**src/rtl/pipe_ctrl_pkg.sv**
```systemverilog
// Shared types and constants for the pipeline hazard/sequencing controller.
// Register-address width and controller state encoding.
package pipe_ctrl_pkg;
    localparam int REG_ADDR_W = 3;

    typedef enum logic [2:0] {
        ST_RUN      = 3'd0,
        ST_MEM_WAIT = 3'd1,
        ST_DRAIN    = 3'd2,
        ST_HALT     = 3'd3,
        ST_ERR      = 3'd4
    } state_t;
endpackage

```
**src/rtl/load_use_detect.sv**
```systemverilog
// Combinational load-use comparator: flags an ID-stage source that depends on
// the load currently in EX. R0 is compared like any other register.
module load_use_detect
    import pipe_ctrl_pkg::*;
(
    input  logic [REG_ADDR_W-1:0] id_rs1,
    input  logic [REG_ADDR_W-1:0] id_rs2,
    input  logic                  id_use_rs1,
    input  logic                  id_use_rs2,
    input  logic [REG_ADDR_W-1:0] ex_rd,
    input  logic                  ex_mem_read,
    output logic                  load_use
);
    logic [REG_ADDR_W-1:0] src [2];
    logic [1:0]            used;
    logic [1:0]            match;

    assign src[0] = id_rs1;
    assign src[1] = id_rs2;
    assign used   = {id_use_rs2, id_use_rs1};

    generate
        for (genvar gi = 0; gi < 2; gi++) begin : g_src
            assign match[gi] = used[gi] & (src[gi] == ex_rd);
        end
    endgenerate

    assign load_use = ex_mem_read & (|match);
endmodule

```
**src/rtl/pipeline_hazard_ctrl.sv**
```systemverilog
// Central sequencer for the 5-stage pipeline: stage enables/flushes for
// load-use, taken branches, memory waits, drain-then-halt and timeout trap.
module pipeline_hazard_ctrl
    import pipe_ctrl_pkg::*;
#(
    parameter int MEM_TIMEOUT  = 15,
    parameter int DRAIN_CYCLES = 3
) (
    input  logic                  clk,
    input  logic                  reset,
    input  logic [REG_ADDR_W-1:0] id_rs1,
    input  logic [REG_ADDR_W-1:0] id_rs2,
    input  logic                  id_use_rs1,
    input  logic                  id_use_rs2,
    input  logic [REG_ADDR_W-1:0] ex_rd,
    input  logic                  ex_mem_read,
    input  logic                  ex_branch_taken,
    input  logic                  mem_access,
    input  logic                  mem_ready,
    input  logic                  halt_in,
    output logic                  pc_en,
    output logic                  ifid_en,
    output logic                  ifid_flush,
    output logic                  idex_en,
    output logic                  idex_flush,
    output logic                  exmem_en,
    output logic                  memwb_en,
    output logic                  memwb_bubble,
    output logic                  halted,
    output logic                  mem_error,
    output logic [15:0]           stall_cycles
);
    localparam logic [7:0] TIMEOUT_W = 8'(MEM_TIMEOUT);
    localparam logic [2:0] DRAIN_W   = 3'(DRAIN_CYCLES);

    state_t      state_reg, state_next;
    logic [7:0]  wait_cnt_reg, wait_cnt_next;
    logic [2:0]  drain_cnt_reg, drain_cnt_next;
    logic        mem_error_reg, mem_error_next;
    logic [15:0] stall_cnt_reg;
    logic        load_use;
    logic        mem_stall;
    logic        freeze;
    logic        count_stall;

    load_use_detect u_load_use_detect (
        .id_rs1      (id_rs1),
        .id_rs2      (id_rs2),
        .id_use_rs1  (id_use_rs1),
        .id_use_rs2  (id_use_rs2),
        .ex_rd       (ex_rd),
        .ex_mem_read (ex_mem_read),
        .load_use    (load_use)
    );

    assign mem_stall = mem_access & ~mem_ready;

    always_comb begin
        state_next     = state_reg;
        wait_cnt_next  = wait_cnt_reg;
        drain_cnt_next = drain_cnt_reg;
        mem_error_next = mem_error_reg;
        freeze         = 1'b0;
        halted         = 1'b0;
        pc_en          = 1'b1;
        ifid_en        = 1'b1;
        ifid_flush     = 1'b0;
        idex_en        = 1'b1;
        idex_flush     = 1'b0;
        exmem_en       = 1'b1;
        memwb_en       = 1'b1;
        memwb_bubble   = 1'b0;

        case (state_reg)
            ST_RUN: begin
                if (mem_stall) begin
                    freeze        = 1'b1;
                    state_next    = ST_MEM_WAIT;
                    wait_cnt_next = 8'd1;
                end else if (ex_branch_taken) begin
                    ifid_flush = 1'b1;
                    idex_flush = 1'b1;
                end else if (load_use) begin
                    pc_en      = 1'b0;
                    ifid_en    = 1'b0;
                    idex_flush = 1'b1;
                end else if (halt_in) begin
                    pc_en          = 1'b0;
                    ifid_flush     = 1'b1;
                    state_next     = ST_DRAIN;
                    drain_cnt_next = 3'd1;
                end
            end
            ST_MEM_WAIT: begin
                if (mem_ready) begin
                    state_next    = ST_RUN;
                    wait_cnt_next = 8'd0;
                end else if (wait_cnt_reg == TIMEOUT_W) begin
                    freeze         = 1'b1;
                    state_next     = ST_ERR;
                    mem_error_next = 1'b1;
                end else begin
                    freeze        = 1'b1;
                    wait_cnt_next = wait_cnt_reg + 8'd1;
                end
            end
            ST_DRAIN: begin
                // A memory stall pauses the drain without consuming a drain cycle.
                if (mem_stall) begin
                    freeze = 1'b1;
                end else begin
                    pc_en      = 1'b0;
                    ifid_flush = 1'b1;
                    if (drain_cnt_reg == DRAIN_W) begin
                        state_next = ST_HALT;
                    end else begin
                        drain_cnt_next = drain_cnt_reg + 3'd1;
                    end
                end
            end
            ST_HALT: begin
                freeze = 1'b1;
                halted = 1'b1;
            end
            ST_ERR: begin
                freeze = 1'b1;
            end
            default: begin
                state_next = ST_RUN;
            end
        endcase

        if (freeze) begin
            pc_en        = 1'b0;
            ifid_en      = 1'b0;
            ifid_flush   = 1'b0;
            idex_en      = 1'b0;
            idex_flush   = 1'b0;
            exmem_en     = 1'b0;
            memwb_en     = 1'b0;
            memwb_bubble = 1'b1;
        end
    end

    assign count_stall = ~pc_en & ((state_reg == ST_RUN) | (state_reg == ST_MEM_WAIT) |
                                   (state_reg == ST_DRAIN));

    always_ff @(posedge clk) begin
        if (reset) begin
            state_reg     <= ST_RUN;
            wait_cnt_reg  <= 8'd0;
            drain_cnt_reg <= 3'd0;
            mem_error_reg <= 1'b0;
            stall_cnt_reg <= 16'd0;
        end else begin
            state_reg     <= state_next;
            wait_cnt_reg  <= wait_cnt_next;
            drain_cnt_reg <= drain_cnt_next;
            mem_error_reg <= mem_error_next;
            if (count_stall && (stall_cnt_reg != 16'hFFFF)) begin
                stall_cnt_reg <= stall_cnt_reg + 16'd1;
            end
        end
    end

    assign mem_error    = mem_error_reg;
    assign stall_cycles = stall_cnt_reg;
endmodule

```
**config.mk**
```make
export PLATFORM = asap7
export DESIGN_NAME = pipeline_hazard_ctrl
export DESIGN_NICKNAME = d
export VERILOG_FILES = /design/src/rtl/pipe_ctrl_pkg.sv /design/src/rtl/load_use_detect.sv /design/src/rtl/pipeline_hazard_ctrl.sv
export SDC_FILE = /design/constraint.sdc
export NUM_CORES = 1
export LEC_CHECK = 0
export ABC_AREA = 1
export BUFFER_PORTS_ARGS = -buffer_cell BUFx4_ASAP7_75t_R
export CAP_MARGIN = 20
export CORE_MARGIN = 2
export CORE_UTILIZATION = 55
export CORNER = BC
export CTS_BUF_LIST = BUFx4_ASAP7_75t_R
export CTS_CLUSTER_SIZE = 8
export DETAILED_ROUTE_END_ITERATION = 10
export PLACE_DENSITY = 0.81
export SLEW_MARGIN = 30
export SYNTH_ARGS = -nofsm -noshare
export SYNTH_HDL_FRONTEND = slang
export SYNTH_SLANG_ARGS = --single-unit
```
**constraint.sdc**
```tcl
# times in ps, capacitances in fF
create_clock -name clk -period 639 [get_ports clk]
set_input_delay 31.95 -clock clk [delete_from_list [all_inputs] [get_ports clk]]
set_output_delay 31.95 -clock clk [all_outputs]
set_load 1 [all_outputs]
```
==> out/results.ini, run 1 <==
[placed_design]
place_hpwl_um=481
gp_congestion=0.542
portBuffers=43

[yosys]
synth_most_common_cell=INVx1
ys_types=28
synth_area_leaders=DFFHQNx1 26%, NAND2x1 11%, NOR2x1 9.4%
synth_top_cell_by_area=DFFHQNx1
yosys_warnings=1
synth_area_um2=34.6
synth_cells=296
seq_area_frac_synth_pct=26.1
synth_seq_cells=31
synth.avg_cell_area_um2=0.117
netlist.area_leader.share_pct=26.1
synthArstFlopShare_pct=0
synthTopCellsByCount=46 x INVx1, 42 x NAND2x1, 37 x NOR2x1
synth_flop_cell=DFFHQNx1
synth_fp_nets=314

[route]
wirelength_m2_um=219
dr_wl_m3_um=258
ant_nets=0
dr_wl_m4_um=75
routedWlPerCell_um=1.46
route.detailed.vias_per_inst=5.90
drt_wl_total_um=574
drt-initial-drc-count=56
route.vias.total=2314
drc=0
drt_first_pass_iters=2

[cts]
path_clk_slew_ps=15
hold_buffers=0
tritoncts=built
clockBufferDepth=2
post-cts-setup-buffers=0
h-tree-depth=2
ctsResizeCount=0
root_buffer=BUFx4
numCtsBuffers=5
cts.sinks=31
insertion_delay_ps=40

[die]
dieWidth_um=11.9
dieArea_um2=142
core-area_um2=59.2
initial_core_util_pct=58.4
ioPinCount=44
die_h_um=11.9
fp-row-count=28

[setup_path]
reg2reg_slack_ps=385
cp_num_buf_inv=3
slowest_stage=DFFHQNx1
crit_type=register to output port
cp-end-kind=output port
crit_chain=INVx5, AND3x4, NOR2x2, AND3x1, INVx8, AOI21x1, BUFx4
worst_ep_arrival_time_ps=239
start_kind=register
crit_required_ps=607
cpPeakStageDelay_ps=63
r2r-end=stall_cycles[4]$_SDFFE_PP0P_
path_max_fanout=7
crit_family=simple AND/OR/NAND/NOR gates
r2r_start=state_reg[1]$_SDFFE_PP0P_
worstRegToRegCells=8

[timing]
fin_crit_ps=271
worst_pin_slew_ps=124
timing.hold.ws_ps=13.1
rsz0062_at_grt=false
setup_violations=0
min_period_over_period_pct=42.4
hold_viol_final=0
clock_skew_ps=2.79
tns_ps=0
max_freq_ghz=3.69
maxSlewViolCount=0
relSlewSlack_pct=61.1

[cells_and_area]
nets=354
antenna_cells=0
layout-drive-gt1-share_pct=30.7
area_delta_synth_final_pct=16.1
fillers=337
largest_register_ffs=16

[global_route]
grt_pass1_wl_um=966
grt_max_degree=16
grt.overflow.total=0
grt_pass1_vias=2300
grt_usage_pct=5.17

[min_path]
hp-class=input port to register
hp-start=reset
whs_endpoint=state_reg[1]$_SDFFE_PP0P_
whs_path_depth=2

[pwr]
p_leak_nw=25.6
finalPower_mw=0.357
powerDensity_mw_per_mm2=8880
ir_drop_mv=2.66

[outcome]
status=finished, final reports clean

[job]
maxCapViolations=0

==> per-stage QoR <==
step	std cells	area [um^2]	worst slack [ps]	utilization (%)
final	392	40.1	368	67.8
after CTS	392	40.1	368	67.8
after global placement	385	39.5	388	66.7
after global routing	392	40.1	360	67.8
after detailed placement	385	39.5	384	66.7
after floorplan	296	34.6	405	-
==> cells in the final DEF (no fill, tap or decap) <==
cell	netlist	layout
AND2x2	7	7
AND3x1	15	15
AND3x4	1	1
AO21x1	13	13
AOI211x1	1	1
AOI21x1	21	21
BUFx4	0	48
DFFHQNx1	31	31
INVx1	46	46
INVx2	3	5
INVx5	1	1
INVx8	1	1
NAND2x1	42	42
NAND3x1	4	4
NOR2x1	37	37
NOR2x2	7	7
NOR3x1	5	5
OA211x2	3	3
OA21x2	7	7
OAI21x1	15	15
OR2x2	1	1
OR4x1	2	2
OR5x1	1	1
XNOR2x2	6	6
XOR2x2	16	16
==> area by class of cell <==
| type | count | area (um^2) | share of cell area [%] |
|---|---|---|---|
| Clock buffer | 5 | 0.510 | 1.27 |
| Clock inverter | 2 | 0.117 | 0.291 |
| Inverter | 51 | 2.43 | 6.07 |
| Multi-Input combinational cell | 204 | 22.0 | 54.8 |
| Sequential cell | 31 | 9.04 | 22.5 |
| Tap cell | 56 | 1.63 | 4.07 |
| Timing Repair Buffer | 43 | 4.39 | 10.9 |
==> per-layer routing <==
layer	track usage [%]	part of all wire (%)
M7	0	0
M6	0	0
M5	1.89	3.7
M4	3.39	13
M3	9.79	45
M2	10.2	38
==> worst max path at each step <==
stage | slack (ps) | end | from | cells after the start
final | 368 | pc_en | state_reg[1]$_SDFFE_PP0P_ | 7
after global routing | 360 | pc_en | state_reg[1]$_SDFFE_PP0P_ | 7
after CTS | 368 | pc_en | state_reg[1]$_SDFFE_PP0P_ | 7
after detailed placement | 384 | stall_cycles[4]$_SDFFE_PP0P_ | mem_access | 10
after global placement | 388 | stall_cycles[4]$_SDFFE_PP0P_ | mem_access | 10
after floorplan | 405 | stall_cycles[7]$_SDFFE_PP0P_ | stall_cycles[0]$_SDFFE_PP0P_ | 10
==> cells by family after synthesis <==
group | share of synthesized area (%)
xor+xnor | 10.2
flops | 26.1
buf+inv | 10.2
compound gates | 19.0
simple gates | 34.5
==> power breakdown <==
part	leakage [nW]	total, mW	switching (mW)	internal [mW]
clock network	0.446	0.0448	0.0250	0.0197
registers	5.07	0.113	0.0169	0.0964
logic	20.1	0.198	0.110	0.0883
Power figures use the tool's default switching activity.
==> run 2: changes to the inputs <==
==> constraint.sdc (replaced) <==
# times in ps, capacitances in fF
create_clock -name clk -period 260 [get_ports clk]
set_input_delay 13 -clock clk [delete_from_list [all_inputs] [get_ports clk]]
set_output_delay 13 -clock clk [all_outputs]
set_load 1 [all_outputs]
==> run 2 against run 1 <==
Die area did not move. Core utilization increased by 1.3 points. Combinational power grew to 2.6 times the previous value. Sequential power up 150%. Worst setup slack worse by 360 ps. Sequential cell count did not move. Global-route usage is 0.26 points higher. Critical path type unchanged. Highest routed layer unchanged.
==> out/results.ini, run 2 (synthesized netlist as in run 1, its figures left out) <==
[timing]
tns_ps=0  ; unchanged
min_period_over_period_pct=95.9
max_freq_ghz=4.01
fin_crit_ps=249
rsz0062_at_grt=false  ; unchanged
worst_pin_slew_ps=60.4  ; was 124 ps
maxSlewViolCount=0  ; unchanged
worst_slack_ps=10.7  ; was 368 ps
clock_skew_ps=2.23  ; was 2.79 ps
setup_violations=0  ; unchanged
hold_viol_final=0  ; unchanged
relSlewSlack_pct=81.1  ; was 61.1%

[cells_and_area]
fin_cells=399  ; was 392
final_cell_mix=50 x BUFx4, 46 x INVx1, 42 x NAND2x1, 37 x NOR2x1, 31 x DFFHQNx1  ; was 48 x BUFx4, 46 x INVx1, 42 x NAND2x1, 37 x NOR2x1, 31 x DFFHQNx1
layout-drive-gt1-share_pct=32.1  ; was 30.7%
area_delta_synth_final_pct=18.3  ; was 16.1%
final_area_um2=40.9  ; was 40.1 um^2
largest_register_ffs=16  ; unchanged
nets=360  ; was 354
antenna_cells=0  ; unchanged
mostFrequentLayoutCell=BUFx4  ; unchanged

[placed_design]
pre_cts_slack_ps=5.67  ; was 384 ps
place_hpwl_um=492  ; was 481 um
gp_congestion=0.535  ; was 0.542
portBuffers=43  ; unchanged
place_area_um2=39.7  ; was 39.5 um^2
dpl.cell_count=387  ; was 385

[cts]
numCtsBuffers=5  ; unchanged
clockBufferDepth=2  ; unchanged
ctsResizeCount=0  ; unchanged
tritoncts=built  ; unchanged
cts.sinks=31  ; unchanged
path_clk_slew_ps=15  ; about the same
root_buffer=BUFx4  ; unchanged
h-tree-depth=2  ; unchanged
insertion_delay_ps=40  ; about the same

[route]
route.detailed.vias_per_inst=5.86  ; was 5.90
drt-initial-drc-count=38  ; was 56
routedWlPerCell_um=1.48  ; was 1.46 um
route.vias.total=2340  ; was 2314
drt_first_pass_iters=2  ; unchanged
drt_wl_total_um=590  ; was 574 um
drc=0  ; unchanged
ant_nets=0  ; unchanged

[global_route]
grt.overflow.total=0  ; unchanged
grt_pass1_vias=2248  ; was 2300
grt_usage_pct=5.43  ; was 5.17%
grt_pass1_wl_um=998  ; was 966 um
grt_max_degree=16  ; unchanged

[setup_path]
cp-end-kind=output port  ; unchanged
crit_required_ps=247  ; was 607 ps
crit_chain=INVx5, AND3x4, NOR2x2, AND3x1, INVx8, AOI21x1, BUFx4  ; unchanged
slowest_stage=DFFHQNx1  ; unchanged
crit_family=simple AND/OR/NAND/NOR gates  ; unchanged
cpPeakStageDelay_ps=62  ; was 63 ps
cp_num_buf_inv=3  ; unchanged
crit_type=register to output port  ; unchanged
worst_ep_arrival_time_ps=236  ; was 239 ps
path_max_fanout=7  ; unchanged
start_kind=register  ; unchanged

[min_path]
hp-class=input port to register  ; unchanged

[outcome]
status=finished, final reports clean  ; unchanged

[die]
fp-row-count=28  ; unchanged
dieWidth_um=11.9  ; unchanged
ioPinCount=44  ; unchanged
initial_core_util_pct=58.4  ; unchanged
core-area_um2=59.2  ; unchanged
dieArea_um2=142  ; unchanged
die_h_um=11.9  ; unchanged

[pwr]
power.switching_mw=0.382  ; was 0.152 mW
p_leak_nw=26.2  ; was 25.6 nW
power_frac_seq_pct=30.1  ; was 31.8%
switching_share_pct=41.3  ; was 42.6%
pwr-share-clk_pct=13.7  ; was 12.6%
pwr-share-comb_pct=56.1  ; was 55.7%
finalPower_mw=0.923  ; was 0.357 mW
ir_drop_mv=5.76  ; was 2.66 mV
powerDensity_mw_per_mm2=22600  ; was 8880 mW/mm^2
power.internal_mw=0.542  ; was 0.204 mW

[job]
maxCapViolations=0  ; unchanged

## run 2: changes by cell type in the layout (fill, tap and decap cells not counted)
cell    delta
BUFx3      +3
BUFx2      +1
BUFx6f     +2
BUFx4      +2
INVx2      -1
## run 2: tightest hold or removal path, stage by stage
cell and delay [ps]:
BUFx2 10, BUFx4 24, AOI21x1 8
## run 2: path summary, 6_finish.rpt
kind,startpoint,end,slack [ps],depth (start not counted)
min reg2reg,mem_error$_SDFFE_PP0P_,mem_error$_SDFFE_PP0P_,37,1
max,state_reg[1]$_SDFFE_PP0P_,pc_en,11,7
min,reset,stall_cycles[0]$_SDFFE_PP0P_,5,3
max reg2reg,stall_cycles[0]$_SDFFE_PP0P_,stall_cycles[8]$_SDFFE_PP0P_,20,11
## run 2: final cells by class
cell class              instances  area (um^2)
clock inverters                 1       0.0583
multi-input cells             204         22.0
inverters                      51         2.43
repair buffers                 49         5.02
fillers                       342         18.3
clock buffers                   7        0.714
flip-flops and latches         31         9.04
well taps                      56         1.63
## run 2: repair_timing
action / CTS / global route
setup endpoints to repair: 0 / 13
setup buffers: 0 / 3
hold buffers: 1 / 0
endpoints found under the hold margin: 12 / 0
## run 2: metrics by stage
stage / hold slack (ps) / util (%)
finish: 4.63 / 69.1
global route: 5.44 / 69.1
CTS: 4.94 / 68.6
detailed placement: 36.6 / 67.1
global placement: 36.5 / 67.1
floorplan: 25.1 / -
## run 2: per-layer routing
layer  track usage [%]  wire length [um]  up-vias
M3                10.4               269      107
M5                1.89                24        0
M4                2.84                64       18
M2                11.4               232     1201
M6                   0                 0        0
M1                   -                 -     1014
M7                   0                 0        -
## run 2: power groups by stage
stage	registers, mW	clock network [mW]	logic [mW]
6_report	0.278	0.127	0.518
5_1_grt	0.281	0.133	0.543
4_1_cts	0.279	0.128	0.503
3_5_place_dp	0.285	0	0.501
3_3_place_gp	0.285	0	0.498
2_1_floorplan	0.277	0	0.430
==> run 3: changes to the inputs <==
--- a/config.mk
+++ b/config.mk
@@ -11,7 +11,7 @@
 export CORE_MARGIN = 2
 export CORE_UTILIZATION = 55
 export CORNER = BC
-export CTS_BUF_LIST = BUFx4_ASAP7_75t_R
+export CTS_BUF_LIST = BUFx8_ASAP7_75t_R
 export CTS_CLUSTER_SIZE = 8
 export DETAILED_ROUTE_END_ITERATION = 10
 export PLACE_DENSITY = 0.81
==> run 3 against run 2 <==
Worst hold slack better by 5.5 ps. Combinational power about the same. Final area grew 0.61%. Worst setup slack better by 6.8 ps. Critical path depth unchanged. Die area did not move. Sequential share of layout area down 0.13 points. Critical path type unchanged.
==> out/results.ini, run 3 (synthesized netlist as in run 1, its figures left out) <==
[outcome]
status=finished, final reports clean  ; unchanged

[placed_design]
pre_cts_slack_ps=5.67  ; unchanged
place_hpwl_um=492  ; unchanged
place_area_um2=39.7  ; unchanged
portBuffers=43  ; unchanged
gp_congestion=0.535  ; unchanged

[timing]
worst_slack_ps=17.5  ; was 10.7 ps
fin_crit_ps=243  ; was 249 ps
relSlewSlack_pct=81.1  ; about the same
clock_skew_ps=1.55  ; was 2.23 ps
rsz0062_at_grt=false  ; unchanged
setup_violations=0  ; unchanged
max_freq_ghz=4.12  ; was 4.01 GHz
worst_pin_slew_ps=60.4  ; about the same
min_period_over_period_pct=93.3  ; was 95.9%
hold_viol_final=0  ; unchanged
maxSlewViolCount=0  ; unchanged
tns_ps=0  ; unchanged

[cells_and_area]
largest_register_ffs=16  ; unchanged
mostFrequentLayoutCell=INVx1  ; was BUFx4
area_delta_synth_final_pct=19.1  ; was 18.3%
antenna_cells=0  ; unchanged
layout-drive-gt1-share_pct=31.5  ; was 32.1%
final_cell_mix=48 x INVx1, 43 x BUFx4, 42 x NAND2x1, 37 x NOR2x1, 31 x DFFHQNx1  ; was 50 x BUFx4, 46 x INVx1, 42 x NAND2x1, 37 x NOR2x1, 31 x DFFHQNx1
nets=360  ; unchanged
final_area_um2=41.2  ; was 40.9 um^2

[cts]
ctsResizeCount=0  ; unchanged
clockBufferDepth=2  ; unchanged
tritoncts=built  ; unchanged
cts.sinks=31  ; unchanged
root_buffer=BUFx8  ; was BUFx4
path_clk_slew_ps=10  ; was 15 ps
insertion_delay_ps=35  ; was 40 ps
numCtsBuffers=5  ; unchanged
h-tree-depth=2  ; unchanged

[pwr]
powerDensity_mw_per_mm2=23100  ; was 22600 mW/mm^2
p_leak_nw=26.5  ; was 26.2 nW
ir_drop_mv=5.96  ; was 5.76 mV

[setup_path]
cpPeakStageDelay_ps=61  ; was 62 ps
crit_chain=INVx5, AND3x4, NOR2x2, AND3x1, INVx8, AOI21x1, BUFx4  ; unchanged
crit_type=register to output port  ; unchanged
start_kind=register  ; unchanged
slowest_stage=DFFHQNx1  ; unchanged
crit_required_ps=247  ; about the same
reg2reg_slack_ps=20  ; about the same
worstRegToRegCells=11  ; unchanged
cp-end-kind=output port  ; unchanged
path_max_fanout=7  ; unchanged
worst_ep_arrival_time_ps=230  ; was 236 ps

[die]
ioPinCount=44  ; unchanged
dieWidth_um=11.9  ; unchanged
initial_core_util_pct=58.4  ; unchanged
die_h_um=11.9  ; unchanged
dieArea_um2=142  ; unchanged
core-area_um2=59.2  ; unchanged
fp-row-count=28  ; unchanged

[route]
dr_wl_m3_um=268  ; was 269 um
ant_nets=0  ; unchanged
routedWlPerCell_um=1.47  ; was 1.48 um
route.detailed.vias_per_inst=5.78  ; was 5.86
drc=0  ; unchanged
route.vias.total=2308  ; was 2340
drt_wl_total_um=588  ; was 590 um
wirelength_m2_um=230  ; was 232 um
drt-initial-drc-count=42  ; was 38
dr_wl_m4_um=65  ; was 64 um
topRoutingLayerUsed=M5  ; unchanged
drt_first_pass_iters=3  ; was 2

[global_route]
grt_usage_pct=5.37  ; was 5.43%
grt.overflow.total=0  ; unchanged
grt_pass1_vias=2249  ; was 2248
grt_pass1_wl_um=992  ; was 998 um
grt_max_degree=16  ; unchanged

[min_path]
whs_path_depth=3  ; unchanged
hp-class=input port to register  ; unchanged

[job]
maxCapViolations=0  ; unchanged

==> run 3: cell types whose count changed in the layout (fill, tap and decap cells not counted) <==
cell	delta
BUFx8	+5
BUFx4	-7
INVx1	+2
==> run 3: routing by layer <==
layer / vias to the layer above / global-route usage (%)
M1: 1014 / -
M2: 1179 / 11.2
M3: 93 / 10.3
M4: 22 / 2.82
M5: 0 / 1.89
M6: 0 / 0
M7: - / 0
==> run 3: stage by stage <==
step	utilization (%)	total power, mW	instances	hold slack (ps)
CTS	69.0	0.939	396	10.8
detailed placement	67.1	0.786	387	36.6
floorplan	-	0.707	296	25.1
finish	69.5	0.951	399	10.2
global placement	67.1	0.783	387	36.5
global route	69.5	0.988	399	11.2
==> run 3: path summary, 6_finish.rpt <==
check	end	from
max	pc_en	state_reg[1]$_SDFFE_PP0P_
min	stall_cycles[0]$_SDFFE_PP0P_	reset
max reg2reg	stall_cycles[7]$_SDFFE_PP0P_	stall_cycles[0]$_SDFFE_PP0P_
min reg2reg	mem_error$_SDFFE_PP0P_	mem_error$_SDFFE_PP0P_
==> run 3: worst max-delay path: cells and delay by family (launching register included) <==
family	cells	cell delay, ps
and+or+nand+nor	3	68
DFF	1	61
buffers and inverters	3	45
AOI/OAI and AO/OA	1	18
==> run 3: cell type report <==
cell class              instances  area, um^2
multi-input cells             204        22.0
fillers                       340        18.0
flip-flops and latches         31        9.04
repair buffers                 49        5.02
inverters                      51        2.43
well taps                      56        1.63
clock buffers                   5       0.875
clock inverters                 3       0.146
==> run 3: power by group <==
group	switching [mW]	total [mW]	internal [mW]	leakage, nW
registers	0.0414	0.280	0.238	5.07
logic	0.278	0.517	0.240	20.6
clock network	0.0646	0.154	0.0898	0.826
total	0.384	0.951	0.567	26.5
==> run 3: repair_timing <==
action	in CTS	in global routing
setup endpoints to repair	0	10
hold endpoints to repair	1	0
setup buffers	0	3
hold buffers	1	0
